## config.mk

```make
export PLATFORM = ihp-sg13g2
export DESIGN_NAME = tlb_mp_flat
export DESIGN_NICKNAME = d
export VERILOG_FILES = /design/src/rtl/tlb_mp_if.sv /design/src/rtl/tlb_mp.sv /design/src/flat_wrapper.sv
export SDC_FILE = /design/constraint.sdc
export NUM_CORES = 2
export LEC_CHECK = 0
export ABC_AREA = 1
export BUFFER_PORTS_ARGS = -buffer_cell sg13g2_buf_2
export CAP_MARGIN = 20
export CORE_MARGIN = 20
export CORE_UTILIZATION = 55
export DETAILED_ROUTE_END_ITERATION = 16
export HOLD_SLACK_MARGIN = 0.08
export PLACE_DENSITY = 0.84
export SLEW_MARGIN = 10
export SYNTH_ARGS = -nofsm -noshare
export SYNTH_HDL_FRONTEND = slang
export SYNTH_SLANG_ARGS = --single-unit
```

## constraint.sdc

```tcl
create_clock -name clk -period 2.6 [get_ports clk]
set_input_delay 0.26 -clock clk [delete_from_list [all_inputs] [get_ports clk]]
set_output_delay 0.26 -clock clk [all_outputs]
set_load 0.005 [all_outputs]
```

## src/rtl/tlb_mp_if.sv

```systemverilog
// Shared TLB types and the tlb_mp port bundle.
// Defining TLB_PERF_CNT_EN adds per-port hit/miss counters.
package tlb_mp_pkg;
  typedef struct packed {
    logic        found;
    logic [5:0]  index;
    logic [19:0] ppn;
    logic [5:0]  ps;
    logic [1:0]  plv;
    logic [1:0]  mat;
    logic        d;
    logic        v;
  } tlb_result_t;

  typedef struct packed {
    logic [19:0] ppn;
    logic [1:0]  plv;
    logic [1:0]  mat;
    logic        d;
    logic        v;
  } tlb_page_t;

  typedef struct packed {
    logic        e;
    logic [18:0] vppn;
    logic [5:0]  ps;
    logic        g;
    logic [9:0]  asid;
    logic [19:0] ppn0;
    logic [1:0]  plv0;
    logic [1:0]  mat0;
    logic        d0;
    logic        v0;
    logic [19:0] ppn1;
    logic [1:0]  plv1;
    logic [1:0]  mat1;
    logic        d1;
    logic        v1;
  } tlb_entry_t;
endpackage

interface tlb_mp_if #(
  parameter int TLBNUM = 16,
  parameter int NPORTS = 3
);
  import tlb_mp_pkg::*;
  localparam int TLBIDLEN = $clog2(TLBNUM);

  logic [NPORTS-1:0]       s_valid;
  logic [NPORTS-1:0]       s_hold;
  logic [NPORTS-1:0][18:0] s_vppn;
  logic [NPORTS-1:0]       s_va_bit12;
  logic [NPORTS-1:0][9:0]  s_asid;
  tlb_result_t [NPORTS-1:0] s_result;

  logic        invtlb_valid;
  logic [4:0]  invtlb_op;
  logic [9:0]  invtlb_asid;
  logic [31:0] invtlb_va;

  logic                we;
  logic                w_fill;
  logic [TLBIDLEN-1:0] w_index;
  tlb_entry_t          w_entry;
  logic [TLBIDLEN-1:0] fill_index;
  logic [TLBIDLEN-1:0] r_index;
  tlb_entry_t          r_entry;

`ifdef TLB_PERF_CNT_EN
  logic [NPORTS-1:0][31:0] hit_cnt;
  logic [NPORTS-1:0][31:0] miss_cnt;

  modport master (
    output s_valid, s_hold, s_vppn, s_va_bit12, s_asid,
    output invtlb_valid, invtlb_op, invtlb_asid, invtlb_va,
    output we, w_fill, w_index, w_entry, r_index,
    input  s_result, fill_index, r_entry, hit_cnt, miss_cnt
  );
  modport slave (
    input  s_valid, s_hold, s_vppn, s_va_bit12, s_asid,
    input  invtlb_valid, invtlb_op, invtlb_asid, invtlb_va,
    input  we, w_fill, w_index, w_entry, r_index,
    output s_result, fill_index, r_entry, hit_cnt, miss_cnt
  );
`else
  modport master (
    output s_valid, s_hold, s_vppn, s_va_bit12, s_asid,
    output invtlb_valid, invtlb_op, invtlb_asid, invtlb_va,
    output we, w_fill, w_index, w_entry, r_index,
    input  s_result, fill_index, r_entry
  );
  modport slave (
    input  s_valid, s_hold, s_vppn, s_va_bit12, s_asid,
    input  invtlb_valid, invtlb_op, invtlb_asid, invtlb_va,
    input  we, w_fill, w_index, w_entry, r_index,
    output s_result, fill_index, r_entry
  );
`endif
endinterface

```

## src/rtl/tlb_mp.sv

```systemverilog
// Fully-associative multi-port LoongArch TLB with hardware fill victim.
// TLB_PERF_CNT_EN enables per-port hit/miss counters.
module tlb_mp
  import tlb_mp_pkg::*;
#(
  parameter int TLBNUM = 16,
  parameter int NPORTS = 3,
  localparam int TLBIDLEN = $clog2(TLBNUM)
) (
  input logic   clk,
  input logic   reset,
  tlb_mp_if.slave bus
);
  logic [TLBNUM-1:0] r_e;
  logic [TLBNUM-1:0] r_g;
  logic [TLBNUM-1:0] r_big;
  logic [18:0]       r_vppn [TLBNUM];
  logic [9:0]        r_asid [TLBNUM];
  tlb_page_t         r_p0 [TLBNUM];
  tlb_page_t         r_p1 [TLBNUM];

  logic [TLBIDLEN-1:0] r_fill;
  logic [TLBIDLEN-1:0] r_rr;
  tlb_entry_t          r_rd;
  tlb_result_t [NPORTS-1:0] r_sres;

  function automatic logic f_vm(
    input logic [18:0] a,
    input logic [18:0] b,
    input logic        big
  );
    f_vm = big ? (a[18:9] == b[18:9]) : (a == b);
  endfunction

  logic [NPORTS-1:0][TLBNUM-1:0]   w_hit;
  logic [NPORTS-1:0][TLBIDLEN-1:0] w_sidx;
  tlb_page_t [NPORTS-1:0]          w_pg;
  tlb_result_t [NPORTS-1:0]        w_sres;

  always_comb begin
    w_hit = '0;
    for (int p = 0; p < NPORTS; p++)
      for (int k = 0; k < TLBNUM; k++)
        w_hit[p][k] = r_e[k]
          && f_vm(r_vppn[k], bus.s_vppn[p], r_big[k])
          && (r_g[k] || r_asid[k] == bus.s_asid[p]);
  end

  // descending scan leaves the lowest matching index
  always_comb begin
    w_sidx = '0;
    for (int p = 0; p < NPORTS; p++)
      for (int k = TLBNUM - 1; k >= 0; k--)
        if (w_hit[p][k]) w_sidx[p] = TLBIDLEN'(k);
  end

  always_comb begin
    w_pg = '0;
    for (int p = 0; p < NPORTS; p++) begin
      if (r_big[w_sidx[p]] ? bus.s_vppn[p][8] : bus.s_va_bit12[p])
        w_pg[p] = r_p1[w_sidx[p]];
      else
        w_pg[p] = r_p0[w_sidx[p]];
    end
  end

  always_comb begin
    w_sres = '0;
    for (int p = 0; p < NPORTS; p++) begin
      if (|w_hit[p]) begin
        w_sres[p].found = 1'b1;
        w_sres[p].index = 6'(w_sidx[p]);
        w_sres[p].ppn   = w_pg[p].ppn;
        w_sres[p].ps    = r_big[w_sidx[p]] ? 6'd21 : 6'd12;
        w_sres[p].plv   = w_pg[p].plv;
        w_sres[p].mat   = w_pg[p].mat;
        w_sres[p].d     = w_pg[p].d;
        w_sres[p].v     = w_pg[p].v;
      end
    end
  end

  always_ff @(posedge clk) begin
    if (reset) begin
      r_sres <= '0;
    end else begin
      for (int p = 0; p < NPORTS; p++)
        if (bus.s_valid[p] && !bus.s_hold[p]) r_sres[p] <= w_sres[p];
    end
  end

  logic [TLBNUM-1:0] w_iam;
  logic [TLBNUM-1:0] w_ivm;
  logic [TLBNUM-1:0] w_inv;

  always_comb begin
    w_iam = '0;
    w_ivm = '0;
    w_inv = '0;
    for (int k = 0; k < TLBNUM; k++) begin
      w_iam[k] = r_asid[k] == bus.invtlb_asid;
      w_ivm[k] = f_vm(r_vppn[k], bus.invtlb_va[31:13], r_big[k]);
      case (bus.invtlb_op)
        5'd0, 5'd1: w_inv[k] = 1'b1;
        5'd2:       w_inv[k] = r_g[k];
        5'd3:       w_inv[k] = !r_g[k];
        5'd4:       w_inv[k] = !r_g[k] && w_iam[k];
        5'd5:       w_inv[k] = !r_g[k] && w_iam[k] && w_ivm[k];
        5'd6:       w_inv[k] = w_ivm[k] && (r_g[k] || w_iam[k]);
        default:    w_inv[k] = 1'b0;
      endcase
    end
  end

  logic [TLBIDLEN-1:0] w_wi;
  logic                w_wr;
  assign w_wi = bus.w_fill ? r_fill : bus.w_index;
  assign w_wr = bus.we && !bus.invtlb_valid;

  always_ff @(posedge clk) begin
    if (reset)                 r_e <= '0;
    else if (bus.invtlb_valid) r_e <= r_e & ~w_inv;
    else if (bus.we)           r_e[w_wi] <= bus.w_entry.e;
  end

  always_ff @(posedge clk) begin
    if (!reset && w_wr) begin
      r_vppn[w_wi] <= bus.w_entry.vppn;
      r_asid[w_wi] <= bus.w_entry.asid;
      r_g[w_wi]    <= bus.w_entry.g;
      r_big[w_wi]  <= bus.w_entry.ps != 6'd12;
      r_p0[w_wi]   <= '{bus.w_entry.ppn0, bus.w_entry.plv0,
                        bus.w_entry.mat0, bus.w_entry.d0, bus.w_entry.v0};
      r_p1[w_wi]   <= '{bus.w_entry.ppn1, bus.w_entry.plv1,
                        bus.w_entry.mat1, bus.w_entry.d1, bus.w_entry.v1};
    end
  end

  logic [TLBIDLEN-1:0] w_free;
  logic                w_full;
  assign w_full = &r_e;

  always_comb begin
    w_free = '0;
    for (int k = TLBNUM - 1; k >= 0; k--)
      if (!r_e[k]) w_free = TLBIDLEN'(k);
  end

  always_ff @(posedge clk) begin
    if (reset) begin
      r_fill <= '0;
      r_rr   <= '0;
    end else begin
      r_fill <= w_full ? r_rr : w_free;
      if (w_full && w_wr && bus.w_fill) r_rr <= r_rr + 1'b1;
    end
  end

  tlb_entry_t w_rd;
  always_comb begin
    w_rd      = '0;
    w_rd.e    = r_e[bus.r_index];
    w_rd.vppn = r_vppn[bus.r_index];
    w_rd.ps   = r_big[bus.r_index] ? 6'd21 : 6'd12;
    w_rd.g    = r_g[bus.r_index];
    w_rd.asid = r_asid[bus.r_index];
    {w_rd.ppn0, w_rd.plv0, w_rd.mat0, w_rd.d0, w_rd.v0} = r_p0[bus.r_index];
    {w_rd.ppn1, w_rd.plv1, w_rd.mat1, w_rd.d1, w_rd.v1} = r_p1[bus.r_index];
  end

  always_ff @(posedge clk) begin
    if (reset) r_rd <= '0;
    else       r_rd <= w_rd;
  end

  assign bus.s_result   = r_sres;
  assign bus.fill_index = r_fill;
  assign bus.r_entry    = r_rd;

`ifdef TLB_PERF_CNT_EN
  logic [NPORTS-1:0][31:0] r_hit;
  logic [NPORTS-1:0][31:0] r_miss;

  always_ff @(posedge clk) begin
    if (reset) begin
      r_hit  <= '0;
      r_miss <= '0;
    end else begin
      for (int p = 0; p < NPORTS; p++) begin
        if (bus.s_valid[p] && !bus.s_hold[p]) begin
          if (w_sres[p].found) begin
            if (r_hit[p] != '1) r_hit[p] <= r_hit[p] + 32'd1;
          end else begin
            if (r_miss[p] != '1) r_miss[p] <= r_miss[p] + 32'd1;
          end
        end
      end
    end
  end

  assign bus.hit_cnt  = r_hit;
  assign bus.miss_cnt = r_miss;
`endif
endmodule

```

## src/flat_wrapper.sv

```systemverilog
// flat-port wrapper written by rule: the top's interface ports become plain ports
module tlb_mp_flat import tlb_mp_pkg::*;
#(
  parameter int TLBNUM = 16,
  parameter int NPORTS = 3,
  localparam int TLBIDLEN = $clog2(TLBNUM)
)
  (clk, reset, bus_s_valid, bus_s_hold, bus_s_vppn, bus_s_va_bit12, bus_s_asid, bus_invtlb_valid, bus_invtlb_op, bus_invtlb_asid, bus_invtlb_va, bus_we, bus_w_fill, bus_w_index, bus_w_entry, bus_r_index, bus_s_result, bus_fill_index, bus_r_entry);
  tlb_mp_if #(.TLBNUM(TLBNUM), .NPORTS(NPORTS)) bus_i ();
  input logic clk;
  input logic reset;
  input wire logic [$bits(bus_i.s_valid)-1:0] bus_s_valid;
  input wire logic [$bits(bus_i.s_hold)-1:0] bus_s_hold;
  input wire logic [$bits(bus_i.s_vppn)-1:0] bus_s_vppn;
  input wire logic [$bits(bus_i.s_va_bit12)-1:0] bus_s_va_bit12;
  input wire logic [$bits(bus_i.s_asid)-1:0] bus_s_asid;
  input wire logic [$bits(bus_i.invtlb_valid)-1:0] bus_invtlb_valid;
  input wire logic [$bits(bus_i.invtlb_op)-1:0] bus_invtlb_op;
  input wire logic [$bits(bus_i.invtlb_asid)-1:0] bus_invtlb_asid;
  input wire logic [$bits(bus_i.invtlb_va)-1:0] bus_invtlb_va;
  input wire logic [$bits(bus_i.we)-1:0] bus_we;
  input wire logic [$bits(bus_i.w_fill)-1:0] bus_w_fill;
  input wire logic [$bits(bus_i.w_index)-1:0] bus_w_index;
  input wire logic [$bits(bus_i.w_entry)-1:0] bus_w_entry;
  input wire logic [$bits(bus_i.r_index)-1:0] bus_r_index;
  output wire logic [$bits(bus_i.s_result)-1:0] bus_s_result;
  output wire logic [$bits(bus_i.fill_index)-1:0] bus_fill_index;
  output wire logic [$bits(bus_i.r_entry)-1:0] bus_r_entry;
  assign bus_i.s_valid = bus_s_valid;
  assign bus_i.s_hold = bus_s_hold;
  assign bus_i.s_vppn = bus_s_vppn;
  assign bus_i.s_va_bit12 = bus_s_va_bit12;
  assign bus_i.s_asid = bus_s_asid;
  assign bus_i.invtlb_valid = bus_invtlb_valid;
  assign bus_i.invtlb_op = bus_invtlb_op;
  assign bus_i.invtlb_asid = bus_invtlb_asid;
  assign bus_i.invtlb_va = bus_invtlb_va;
  assign bus_i.we = bus_we;
  assign bus_i.w_fill = bus_w_fill;
  assign bus_i.w_index = bus_w_index;
  assign bus_i.w_entry = bus_w_entry;
  assign bus_i.r_index = bus_r_index;
  assign bus_s_result = bus_i.s_result;
  assign bus_fill_index = bus_i.fill_index;
  assign bus_r_entry = bus_i.r_entry;
  tlb_mp #(.TLBNUM(TLBNUM), .NPORTS(NPORTS)) u_core (.clk(clk), .reset(reset), .bus(bus_i));
endmodule
```

==> qor.yml <==
status: "finished, violations left"
n_tap_cell: 0
gp_congestion: 0.795
startpoint_type: "flop"
placed_area_mm2: 0.280
irDropWorstVdd_v: 0.0157
placementRows: 175
place_ws_ps: -1630
syn-cell-area_mm2: 0.244
clock-root-buffer: "buf_16"
crit_top_cell: "nand2_2"
hold_ws_ps: 248
clock_skew_ps: 29.2
coreArea_mm2: 0.440
ys_seq_area_frac: 0.308
setup-violations-final: 84
yosys_most_used_dff: "dfrbpq_1"
arrival_ps: 3950
hold_path_class: "input port to flop"
dr.pass1.iters: 7
drc: 0
numCtsBuffers: 242
r2r_slack_ps: -1000
p_switching_uw: 24000
io_buffers: 427
power_frac_seq: 0.472
p_leak_uw: 11.1
die_height_um: 706
grt_max_degree: 17
crit_type: "flop to flop"
worst_r2r_path_depth: 31
finalNetCount: 25355
drtAntennaViolNets: 0
internal-power_uw: 58800
synth-seq-cells: 1537
worstHoldStart: "bus_w_entry[68]"
final_max_slew_viol_count: 0
vias: 177698
clkLatencyLatePin_ps: 480
synthCells: 20019
drt-total-wl_mm: 962
syn_to_final_growth_pct: 22.7
grt_setup_unrepaired: "yes"
max_slew_margin: 0.742
cts_sinks: 1537
die_w_um: 706
cpPeakStageDelay_ps: 270
r2r-start: "u_core.r_vppn[13][16]"
grt_antenna_before_repair: 12
worst-path-max-fanout: 8
clk_pin_slew_ps: 30
ys_types: 43
finalCritPeriodShare: 1.38
globalRouteTotalUtil: 0.234
initial_utilization: 0.554
period_minus_slack_ps: 3600
r2r-end: "u_core.bus.s_result[59]"
setup_ws_ps: -1000
timing.critical_path.to: "u_core.bus.s_result[59]"
fmax_mhz: 278
pwr_density_cell_mw_per_mm2: 276
yosys_warnings: 1
finalHoldViolations: 0
gr-total-overflow: 0
drv_fanout: 1
pin_count: 455
drt_iter0_drc: 25140
cp-end-kind: "flop"
cp_data_required_time_ps: 2950
hpwl_mm: 760
p_sw_frac: 0.290
power_frac_comb: 0.266
avgSynthCellArea_um2: 12.2
violations: "max-fanout violations, negative setup slack"
clock_path_buffers: 4
drive_gt1_frac: 0.131
tightest_slew_ps: 646
slowest_stage: "nand3_1"
final_area_mm2: 0.300
cts_tree: "built"
max-cap-violations: 0
cts-htree-levels: 5
die_area_mm2: 0.499
clockPowerShare: 0.262
wire_per_inst_um: 38.3
grt_pass1_wl_mm: 1320
viasPerCell: 7.07
nFillCells: 20823
first_global_vias: 155721
critPathLaunch: "u_core.r_vppn[13][16]"
## layer usage
metal,vias to the layer above,track usage,routed length (µm)
Metal1,76048,-,-
Metal2,76651,0.469,320000
Metal5,-,0.0301,54500
Metal4,3743,0.0854,195000
Metal3,21256,0.364,392000
## area by class of cell
class,instances,area [µm²],area share
clock inverter,1,5.44,0.0000182
timing repair buffer,5997,62600,0.209
multi-input combinational,14378,131000,0.436
tie,1551,11300,0.0376
clock buffer,244,11100,0.0369
sequential,1537,75400,0.252
antenna,6,32.7,0.000109
inverter,1403,8650,0.0289
## worst max-delay path, delay by kind of cell, from the launching register on
kind / cells / cell delay, ps
AND/OR/NAND/NOR: 16 / 1670
buffers and inverters: 10 / 970
AO/OA/AOI/OAI: 5 / 580
flip-flops: 1 / 200
## worst min-delay path by stage
| stage | end | slack [ps] | cells after the start |
|---|---|---|---|
| 6_report | u_core.r_big[1] | 250 | 5 |
| 5_1_grt | u_core.bus.r_entry[85] | 50 | 4 |
| 4_1_cts | u_core.r_big[1] | 90 | 5 |
| 3_5_place_dp | u_core.r_p1[14][0] | 280 | 2 |
| 3_3_place_gp | u_core.r_p0[14][13] | 280 | 2 |
| 2_1_floorplan | u_core.r_rr[3] | 270 | 1 |
## metrics by stage
step	TNS, ps	power [µW]	instances	utilization
after floorplan	0	50900	21568	-
after global placement	-103350	57800	24618	0.636
after detailed placement	-107980	58400	24629	0.636
after CTS	-47060	80400	25091	0.675
after global routing	-70280	84400	25113	0.680
final	-69860	82700	25117	0.680
## registers in the layout (all words and copies together), names as in the netlist
signal	flops
u_core.r_p0	416
u_core.r_p1	416
u_core.bus.fill_index	4
u_core.bus.s_result	99
u_core.bus.r_entry	86
u_core.r_rr	4
u_core.r_g	16
u_core.r_e	16
u_core.r_asid	160
u_core.r_big	16
u_core.r_vppn	304
## Yosys cell counts, drive strengths merged (2+ instances only)
library cell,number,area [µm²]
or2,6,54.4
nor2,1574,11500
a21o,8,102
xor2,332,4820
nor4,171,2020
nand4,263,2860
nand2,3715,27200
o21ai,2103,19100
a22oi,541,5870
xnor2,496,7200
and3,29,368
and4,13,189
nand3b,57,724
dfrbpq,1537,75300
inv,1403,8550
nor2b,45,437
a221oi,170,2470
nand2b,241,2200
and2,88,798
or3,2,25.4
or4,3,43.5
buf,2699,31000
nor3,165,1600
mux2,8,145
a21oi,1876,17200
nand3,2472,22400
## cells by family (layout without fill, tap and decap cells)
group,after synthesis,after routing,synth area share
other,2,1557,0.0000595
DFF,1537,1537,0.308
and+or+nand+nor,8844,8844,0.297
buffers and inverters,4102,7645,0.162
xor gates and xnor gates,828,828,0.0492
AOI/OAI and AO/OA,4698,4698,0.183
muxes,8,8,0.000595
## placed cells by master, fill, tap and decap left out, types with 499 or more instances in the layout
cell type,instances
nor2_1,1531
inv_1,1180
buf_2,1294
o21ai_1,2103
nand3_1,2472
a21oi_1,1787
buf_8,499
tiehi,1537
buf_1,3568
nand2_1,3515
dfrbpq_1,1467
a22oi_1,541
## what timing repair did
| action | 4_1_cts | 5_1_grt |
|---|---|---|
| cloned | 0 | 0 |
| endpoints found under the hold margin | 617 | 1 |
| gates resized for setup | 645 | 349 |
| setup endpoints to repair | 89 | 92 |
| hold buffers | 91 | 1 |
| pin swaps | 286 | 263 |
| setup buffers | 154 | 59 |
## power by group through the flow
stage                     clock network, µW  registers (µW)  logic (µW)
after CTS                             21300           38900       20300
after detailed placement                  0           39000       19400
after global routing                  22200           39200       22900
final                                 21700           39100       22000
after floorplan                           0           37200       13700
after global placement                    0           39000       18800
Power figures use the tool's default switching activity.
